$ cat src/rtl/key_debounce.sv
// key_debounce: qualifies the bouncy press_raw/code_raw pair from the keypad
// decoder into one clean key_valid strobe per keystroke, with hold-to-repeat
// strobes while the key stays down and a key_release strobe on release.
module key_debounce #(
  parameter int unsigned DB_HITS        = 4,
  parameter int unsigned RELEASE_CYCLES = 8,
  parameter int unsigned RPT_DELAY      = 256,
  parameter int unsigned RPT_PERIOD     = 64
) (
  input  logic       clk,
  input  logic       rst,
  input  logic       press_raw,
  input  logic [3:0] code_raw,
  output logic       key_valid,
  output logic [3:0] key_code,
  output logic       key_held,
  output logic       key_release
);

  localparam int unsigned HIT_W   = $clog2(DB_HITS + 1);
  localparam int unsigned MISS_W  = $clog2(RELEASE_CYCLES + 1);
  // A zero repeat delay disables repeat; keep the counter one bit wide then.
  localparam int unsigned HOLD_W  = (RPT_DELAY > 0) ? $clog2(RPT_DELAY + 1) : 1;
  localparam int unsigned PHASE_W = (RPT_PERIOD > 1) ? $clog2(RPT_PERIOD) : 1;

  localparam logic [HIT_W-1:0]   HIT_MAX    = HIT_W'(DB_HITS);
  localparam logic [MISS_W-1:0]  MISS_MAX   = MISS_W'(RELEASE_CYCLES);
  localparam logic [HOLD_W-1:0]  HOLD_MAX   = HOLD_W'(RPT_DELAY);
  localparam logic [PHASE_W-1:0] PHASE_LAST = PHASE_W'(RPT_PERIOD - 1);

  typedef enum logic [1:0] {
    S_IDLE,
    S_QUAL,
    S_HELD
  } state_e;

  state_e              state_q, state_d;
  logic [3:0]          cand_q, cand_d;
  logic [HIT_W-1:0]    hit_q, hit_d;
  logic [MISS_W-1:0]   miss_q, miss_d;
  logic [HOLD_W-1:0]   hold_q, hold_d;
  logic [PHASE_W-1:0]  phase_q, phase_d;
  logic [3:0]          code_q, code_d;
  logic                valid_q, valid_d;
  logic                release_q, release_d;
  logic                accept;
  logic                repeat_hit;

  // Next-state logic: qualification, hold/release tracking and repeat timing.
  always_comb begin
    // NOTE: every signal written here gets a default first so no path leaves it
    // unassigned, which would otherwise infer a latch.
    state_d    = state_q;
    cand_d     = cand_q;
    hit_d      = hit_q;
    miss_d     = miss_q;
    hold_d     = hold_q;
    phase_d    = phase_q;
    code_d     = code_q;
    valid_d    = 1'b0;
    release_d  = 1'b0;
    accept     = 1'b0;
    repeat_hit = 1'b0;

    unique case (state_q)
      S_IDLE: begin
        if (press_raw) begin
          cand_d  = code_raw;
          hit_d   = HIT_W'(1);
          miss_d  = '0;
          state_d = S_QUAL;
          accept  = (hit_d == HIT_MAX);
        end
      end

      S_QUAL: begin
        if (press_raw) begin
          if (code_raw == cand_q) begin
            hit_d = hit_q + 1'b1;
          end else begin
            cand_d = code_raw;
            hit_d  = HIT_W'(1);
          end
          miss_d = '0;
          accept = (hit_d == HIT_MAX);
        end else begin
          // Miss reaches RELEASE_CYCLES and stays there until the next press.
          miss_d = miss_q + 1'b1;
          if (miss_d == MISS_MAX) begin
            state_d = S_IDLE;
          end
        end
      end

      S_HELD: begin
        // Repeat timing: hold counts up to the first repeat, then the phase
        // counter wraps every RPT_PERIOD cycles for the later ones.
        if (RPT_DELAY != 0) begin
          if (hold_q != HOLD_MAX) begin
            hold_d     = hold_q + 1'b1;
            repeat_hit = (hold_d == HOLD_MAX);
          end else begin
            phase_d    = (phase_q == PHASE_LAST) ? '0 : phase_q + 1'b1;
            repeat_hit = (phase_q == PHASE_LAST);
          end
        end

        // A different code while held is treated exactly like no press.
        if (press_raw && (code_raw == code_q)) begin
          miss_d = '0;
        end else begin
          miss_d = miss_q + 1'b1;
        end

        // Release wins over a repeat landing on the same edge.
        if (miss_d == MISS_MAX) begin
          state_d   = S_IDLE;
          release_d = 1'b1;
        end else begin
          valid_d = repeat_hit;
        end
      end

      default: state_d = S_IDLE;
    endcase

    if (accept) begin
      state_d = S_HELD;
      code_d  = cand_d;
      valid_d = 1'b1;
      hold_d  = '0;
      phase_d = '0;
      miss_d  = '0;
    end
  end

  // State and output registers; reset clears everything including the code.
  always_ff @(posedge clk or posedge rst) begin
    if (rst) begin
      state_q   <= S_IDLE;
      cand_q    <= '0;
      hit_q     <= '0;
      miss_q    <= '0;
      hold_q    <= '0;
      phase_q   <= '0;
      code_q    <= '0;
      valid_q   <= 1'b0;
      release_q <= 1'b0;
    end else begin
      // NOTE: non-blocking assignments so every register samples the values
      // from before this edge, independent of statement order.
      state_q   <= state_d;
      cand_q    <= cand_d;
      hit_q     <= hit_d;
      miss_q    <= miss_d;
      hold_q    <= hold_d;
      phase_q   <= phase_d;
      code_q    <= code_d;
      valid_q   <= valid_d;
      release_q <= release_d;
    end
  end

  assign key_valid   = valid_q;
  assign key_code    = code_q;
  assign key_held    = (state_q == S_HELD);
  assign key_release = release_q;

endmodule

$ cat config.mk
export PLATFORM = ihp-sg13g2
export DESIGN_NAME = key_debounce
export DESIGN_NICKNAME = d
export VERILOG_FILES = /design/src/rtl/key_debounce.sv
export SDC_FILE = /design/constraint.sdc
export NUM_CORES = 1
export LEC_CHECK = 0
export BUFFER_PORTS_ARGS = -buffer_cell sg13g2_buf_2
export CORE_MARGIN = 20
export CORE_UTILIZATION = 30
export DETAILED_ROUTE_END_ITERATION = 6
export SYNTH_ARGS = -nofsm -noshare
export SYNTH_HDL_FRONTEND = slang
export SYNTH_SLANG_ARGS = --single-unit
$ cat constraint.sdc
create_clock -name clk -period 1 [get_ports clk]
set_input_delay 0.05 -clock clk [delete_from_list [all_inputs] [get_ports clk]]
set_output_delay 0.05 -clock clk [all_outputs]
set_load 0.01 [all_outputs]
Word-level counts from Yosys, hierarchy flattened:

Cells that the tools add are included.

* register bits after elaboration: 34
* input bits: 7
* output and inout port bits: 7
* word-level logic and storage cells: 78

* add/sub/neg operators: 4
* eq/ne operators: 17
* mux-type cells: 37
* reductions and logical operators: 11

Operators by type and width (number)
* 2-to-1 mux 4 bit: 8
* 2-to-1 mux 9 bit: 3
* 2-to-1 mux 6 bit: 4
* 2-to-1 mux 3 bit: 5
* one-hot mux 4 bit (3 select lines): 1
* 2-to-1 mux 2 bit: 5
* adder 9 x 1 -> 9 bit, second input constant: 1
* == test 9 bit, second input constant: 1
* inequality test 3 bit, second input constant: 3
* inequality test 9 bit, second input constant: 1
* == test 4 bit: 2
* == test 4 bit, second input constant: 2
* 2-to-1 mux 1 bit: 8
* one-hot mux 4 bit (2 select lines): 1
* adder 6 x 1 -> 6 bit, second input constant: 1
* == test 6 bit, second input constant: 1
* inequality test 2 bit, second input constant: 3
* one-hot mux 2 bit (3 select lines): 1
* one-hot mux 3 bit (2 select lines): 1
* AND reduction 2 bit: 3
* nonzero test 2 bit: 3
* adder 4 x 1 -> 4 bit, second input constant: 1
* AND reduction 4 bit: 1
* nonzero test 4 bit: 1
* 8 further kinds: 8

Depth between registers and ports, before layout:

Gate-level depths: netlist (run 1).

* depth in word-level cells: 9
* depth in mapped cells: 6

Worst setup path before layout (run 1):

Ideal clock, no wire load.

* kind: register -> register
* start: reg hold_q[3]
* end: reg phase_q[3]
* setup time: 121 ps
* data arrival time: 883 ps
* path slack: -5 ps
* stages on the path, launching flop included: 7
* path buffers: 1
* clock period less this slack: 1005 ps
* path through: dfrbpq_1 -> nor4_2 -> and4_1 -> buf_2 -> nand4_1 -> xor2_1 -> nor2_1

* word-level cells in the longest chain between the ends: 3

Ends and longest elaborated chain
* start, declared: line 41 `logic [HOLD_W-1:0] hold_q, hold_d;`
* start signal, assigned: line 156 `hold_q <= hold_d;`
* inequality test 9 bit: line 99 `if (hold_q != HOLD_MAX) begin`
* inequality test 2 bit (no line)
* AND reduction 2 bit (no line)
* end signal, assigned: line 157 `phase_q <= phase_d;`
* end, declared: line 42 `logic [PHASE_W-1:0] phase_q, phase_d;`

No other way between the ends.
A chain may end at the register's enable or synchronous reset.

Worst setup path after layout (run 1):

* start: reg hit_q[2]
* end: reg code_q[3], in the netlist key_code[3]

* word-level cells in the longest chain between the ends: 7

Ends and longest elaborated chain
* start, declared: line 39 `logic [HIT_W-1:0] hit_q, hit_d;`
* start signal, assigned: line 154 `hit_q <= hit_d;`
* adder 3 x 1 -> 3 bit: line 79 `hit_d = hit_q + 1'b1;`
* 2-to-1 mux 3 bit: line 78 `if (code_raw == cand_q) begin`
* 2-to-1 mux 3 bit: line 77 `if (press_raw) begin`
* 2-to-1 mux 3 bit: line 65 `unique case (state_q)`
* == test 3 bit: line 85 `accept = (hit_d == HIT_MAX);`
* 2-to-1 mux 1 bit: line 77
* 2-to-1 mux 1 bit
* end signal, assigned: line 158 `code_q <= code_d;`
* end, declared: line 43 `logic [3:0] code_q, code_d;`

No other way between the ends. The select of a mux whose other input is x is not followed.

==> results.yml, run 1 <==
cells_and_area:
  instances_no_fill: 266
  multi_input_area_um2: 1520
  nNetsFinal: 269
  final_cell_mix: "buf_1 (44), dfrbpq_1 (25), nor2_1 (22), buf_2 (20), inv_1 (14)"
  antenna_cells: 0
  seq_area_um2: 1680
  layout_commonest_cell: "buf_1"
  drive_gt1_share_pct: 20.3
  syn_to_final_growth_pct: 21.9
  fill_cells: 671
sta:
  final.min_clock_period_ns: 1.02
  clock.fmax_mhz: 979
  finalClockSkew_ns: 0.00339
  tightest_slew_ns: 0.197
  slew_violations: 0
  maxSlewHeadroom_pct: 92.1
  hold_slack_ns: 0.0573
  setup_violations: 4
  drv_fanout: 0
  rsz0062_at_grt: "yes"
  hold_viol: 0
  setup_ws_ns: -0.0219
  period_share_pct: 102
setup_path:
  critPathSlowestCell: "nand4_1"
  r2r-start: "hit_q[2]"
  worstSetupEndpointType: "register"
  critical_path.max_stage_delay_ns: 0.20
  critPathMaxFanout: 4
  cp-start-kind: "register"
  reg2reg_depth: 5
  rrSetupSlack_ns: -0.02
  arrival_ns: 1.13
  timing.rr.end: "key_code[3]"
  critPathKind: "register to register"
  crit_required_ns: 1.11
  cp_cell_sequence: "inv_1, nand4_1, nor3_2, buf_2, mux2_1"
route:
  ant_nets: 0
  vias: 1493
  wl_per_cell_um: 20.5
  drc: 0
  viasPerCell: 5.61
  dr.first_iter.drc_count: 95
  totalWireLength_um: 5460
  metal3_length_um: 2460
  wl_metal4_um: 66
  drt_first_pass_iters: 4
  drt-metal2-wl_um: 2940
outcome:
  status: "finished, violations left"
  violations: "negative setup slack"
worst_hold_path:
  hold-path-cell-count: 2
  hold_path.class: "input port to register"
  hp-start: "code_raw[1]"
  whs_endpoint: "cand_q[1]"
place:
  place_inst: 236
  port_buffers: 13
  dpl.hpwl_um: 3970
  gp_congestion: 0.482
  dp_slack_ns: -0.0624
cts:
  tritoncts: "built"
  root_buffer: "buf_4"
  clkLatencyLatePin_ns: 0.23
  numCtsBuffers: 9
  clk_path_buf_depth: 2
  clock_sinks: 34
  path_clk_slew_ns: 0.04
  htreeDepth: 3
  cts_hold_repair.buffers: 0
grt:
  grt_max_degree: 9
  grt_pass1_wl_um: 8660
  gr-total-overflow: 0
  antenna_found_initial: 0
  globalRouteTotalUtil_pct: 3.69
  grt_pass1_vias: 1556
floorplanning:
  die_h_um: 145
  core_um2: 10200
  start_util_pct: 32.0
  die_x_um: 145
  num_rows: 26
  dieArea_um2: 20900
  ios: 14
  nWellTaps: 0
logic_synthesis:
  yosysUniqueCellTypes: 29
  synth-seq-cells: 34
  ys_seq_area_share_pct: 50.8
  syn-num-nets: 197
  post_synth_inst_count: 190
  avgSynthCellArea_um2: 17.3
  yosys_warnings: 1
  synth_area_um2: 3280
power_and_ir_drop:
  ir_drop_mv: 7.33
  power.density_nw_per_um2: 790
  leakage_uw: 0.405
flow_run:
  max_cap_violations: 0
-- cell usage after synthesis, drive strengths merged --
library cell | instances | area share (%)
nor3 | 9 | 2.7
nand3 | 13 | 3.6
nand2 | 11 | 2.4
and3 | 2 | 0.77
nand4 | 8 | 2.7
a21oi | 10 | 2.9
nand2b | 5 | 1.4
or2 | 2 | 0.55
nor2 | 25 | 5.5
xnor2 | 8 | 3.5
mux2 | 9 | 5.0
xor2 | 13 | 5.8
inv | 9 | 1.5
a22oi | 4 | 1.3
nand3b | 1 | 0.39
buf | 7 | 2.7
dfrbpq | 34 | 51
and2 | 4 | 1.1
nor4 | 2 | 1.0
and4 | 1 | 0.44
nor2b | 3 | 0.83
a21o | 2 | 0.77
o21ai | 8 | 2.2
-- registers in the layout (all words and copies together), names as in the netlist --
| name | flops |
|---|---|
| key_valid | 1 |
| hold_q | 9 |
| state_q | 2 |
| key_code | 4 |
| key_release | 1 |
| hit_q | 3 |
| phase_q | 6 |
| cand_q | 4 |
| miss_q | 4 |
-- cell type report --
class | count | area share (%)
Timing Repair Buffer | 68 | 14.7
Inverter | 9 | 1.27
Multi-Input combinational cell | 140 | 37.9
Sequential cell | 34 | 42.1
Clock buffer | 9 | 3.27
Clock inverter | 6 | 0.817
-- what timing repair did --
item	CTS	global route
setup buffers	3	12
gates resized for setup	5	18
endpoints found under the hold margin	0	0
setup endpoints to repair	12	26
pin swaps	3	24
-- per-layer routing --
layer / vias up / GRT usage [%] / part of all wire, %
Metal4: 0 / 0 / 1.2
Metal3: 12 / 6.50 / 45
Metal2: 655 / 8.44 / 54
Metal1: 826 / - / -
Metal5: - / 0 / 0
-- kinds of logic after synthesis --
group	after synthesis	share of synthesized area [%]
muxes	9	4.98
buffers and inverters	16	4.26
and+or+nand+nor	86	23.4
xor gates and xnor gates	21	9.30
AOI/OAI and AO/OA	24	7.25
DFF	34	50.8
-- through the flow --
step / cell area, um^2 / setup TNS, ns / total power [uW] / util [%]
2_1_floorplan: 3280 / 0 / 2290 / -
3_3_place_gp: 3640 / -0.00810 / 2420 / 35.5
3_5_place_dp: 3640 / -0.302 / 2430 / 35.5
4_1_cts: 3850 / -0.00251 / 3140 / 37.6
5_1_grt: 4000 / -0.992 / 3300 / 39.0
6_report: 4000 / -0.0844 / 3160 / 39.0
-- worst max-delay path by stage --
| stage | from | cells after the start | end |
|---|---|---|---|
| 5_1_grt | hit_q[2] | 5 | key_code[3] |
| 3_5_place_dp | hold_q[3] | 5 | phase_q[5] |
| 6_report | hit_q[2] | 5 | key_code[3] |
| 4_1_cts | hold_q[3] | 5 | phase_q[3] |
| 3_3_place_gp | key_code[2] | 6 | miss_q[2] |
| 2_1_floorplan | state_q[1] | 6 | phase_q[3] |
-- report_power, final --
| part | internal, uW | switching, uW |
|---|---|---|
| combinational | 192 | 219 |
| clock | 347 | 346 |
| sequential | 1980 | 70.3 |
-- worst max-delay path: cells and delay by family (launching register included) --
kind / cells / cell delay [ns]
simple gates: 2 / 0.37
buf+inv: 2 / 0.19
flops: 1 / 0.18
mux: 1 / 0.16
No activity file was read; power rests on OpenSTA's default activity.
==> inputs of run 2 (changes only) <==
- BUFFER_PORTS_ARGS: -buffer_cell sg13g2_buf_2 -> default
- DONT_BUFFER_PORTS: default -> 1
- GPL_TIMING_DRIVEN: default -> 0
==> run 2 against run 1 <==
The flow still finishes with violations (negative setup slack). Final area increased by 4.1%. Register-to-register slack worse by 0.07 ns. Count of clock-buffer cells in the layout unchanged. Sequential power up 2%. Non-clock buffer count fell by 15. Worst setup slack worse by 0.074 ns. Global-route usage is 0.27 points higher. Clock skew up 0.0016 ns. Hold slack worse by 0.029 ns. Sequential share of layout area decreased by 1.5 points. Via count down 0.87%. Highest routed layer unchanged.
==> results.yml, run 2 (same netlist as run 1, synthesis figures left out) <==
setup_path:
  reg2reg_depth: 7
  cp-start-kind: "register"
  crit_required_ns: 1.11
  worstSetupEndpointType: "register"
  arrival_ns: 1.21
  rrSetupSlack_ns: -0.1
  critPathKind: "register to register"
  critPathMaxFanout: 5
cells_and_area:
  final_cell_mix: "buf_1 (28), dfrbpq_1 (22), nor2_1 (14)"
  reg.largest.list: "hold_q: 9 flops, phase_q: 6 flops"
  nNetsFinal: 254
  syn_to_final_growth_pct: 26.9
  layout_commonest_cell: "buf_1"
  antenna_cells: 0
  largest_reg_flops: 9
  largest-register: "hold_q"
  final_util_pct: 40.6
  drive_gt1_share_pct: 24.7
  fill_cells: 619
sta:
  rsz0062_at_grt: "yes"
  maxSlewHeadroom_pct: 90.3
  finalSetupTns_ns: -0.858
  finalClockSkew_ns: 0.00496
  setup_ws_ns: -0.0963
  setup_violations: 23
  slew_violations: 0
  drv_fanout: 0
  tightest_slew_ns: 0.243
  final.min_clock_period_ns: 1.10
  hold_viol: 0
  period_share_pct: 110
  clock.fmax_mhz: 912
  hold_slack_ns: 0.0282
cts:
  tritoncts: "built"
  clock_sinks: 34
  htreeDepth: 3
  clkLatencyLatePin_ns: 0.23
  clk_path_buf_depth: 2
  root_buffer: "buf_4"
  numCtsBuffers: 9
  path_clk_slew_ns: 0.04
grt:
  gr-total-overflow: 0
  globalRouteTotalUtil_pct: 3.95
  antenna_found_initial: 0
  grt_pass1_vias: 1462
  grt_pass1_wl_um: 9140
  grt_max_degree: 9
route:
  highest_layer: "Metal4"
  wl_per_cell_um: 23.5
  drc: 0
  ant_nets: 0
  drt_first_pass_iters: 4
  totalWireLength_um: 5900
  metal3_length_um: 2650
  dr.first_iter.drc_count: 106
  drt-metal2-wl_um: 3180
  viasPerCell: 5.90
  wl_metal4_um: 75
  vias: 1480
floorplanning:
  nWellTaps: 0
  die_x_um: 145
  start_util_pct: 32.0
  dieArea_um2: 20900
  num_rows: 26
  die_h_um: 145
  core_um2: 10200
  ios: 14
outcome:
  violations: "negative setup slack"
  status: "finished, violations left"
place:
  dpl.hpwl_um: 3810
  port_buffers: 0
  gp_congestion: 0.483
  dp_slack_ns: -0.389
flow_run:
  max_cap_violations: 0
power_and_ir_drop:
  ir_drop_mv: 4.66
  power.density_nw_per_um2: 756
  leakage_uw: 0.409
  total_power_uw: 3140
worst_hold_path:
  hold_path.class: "input port to asynchronous set/reset pin"
[run 2: power by group]
part | internal, uW | switching, uW
Combinational | 188 | 189
Clock | 347 | 330
Sequential | 1990 | 101
Total | 2520 | 620
[run 2: worst max-delay path, cell delays in order (launching register included)]
cell	delay, ns
dfrbpq_2	0.19
xnor2_1	0.09
nand3_1	0.16
nor3_2	0.13
buf_2	0.11
buf_8	0.08
buf_16	0.07
mux2_1	0.15
[run 2: routing by layer]
metal | vias to the layer above | track usage, %
Metal2 | 665 | 9.21
Metal5 | - | 0
Metal4 | 0 | 0
Metal3 | 16 | 6.85
Metal1 | 799 | -
[run 2: final timing paths]
path / from / end
min reg2reg: hit_q[2] / hit_q[2]
max reg2reg: cand_q[0] / key_code[3]
min: rst / hold_q[5]
min in group clk: press_raw / state_q[0]
max in group asynchronous: rst / hold_q[4]
max: cand_q[0] / key_code[3]
[run 2: through the flow]
stage	instances	instance area [um^2]
after floorplan	190	3280
after global placement	190	3280
after global routing	251	4160
after detailed placement	202	3370
final	251	4160
after CTS	239	3860
[run 2: final cells by class]
cell class / instances / area, um^2 / share of cell area [%]
Clock inverter: 6 / 32.7 / 0.785
Buffer: 6 / 111 / 2.66
Multi-Input combinational cell: 140 / 1540 / 37.1
Clock buffer: 9 / 131 / 3.14
Inverter: 9 / 52.6 / 1.26
Sequential cell: 34 / 1690 / 40.6
Timing Repair Buffer: 47 / 602 / 14.5
[run 2: repair_timing]
item	CTS	global route
cloned	0	0
setup endpoints to repair	29	29
setup buffers	19	13
gates resized for setup	25	32
endpoints found under the hold margin	4	0
hold buffers	4	0
pin swaps	14	26
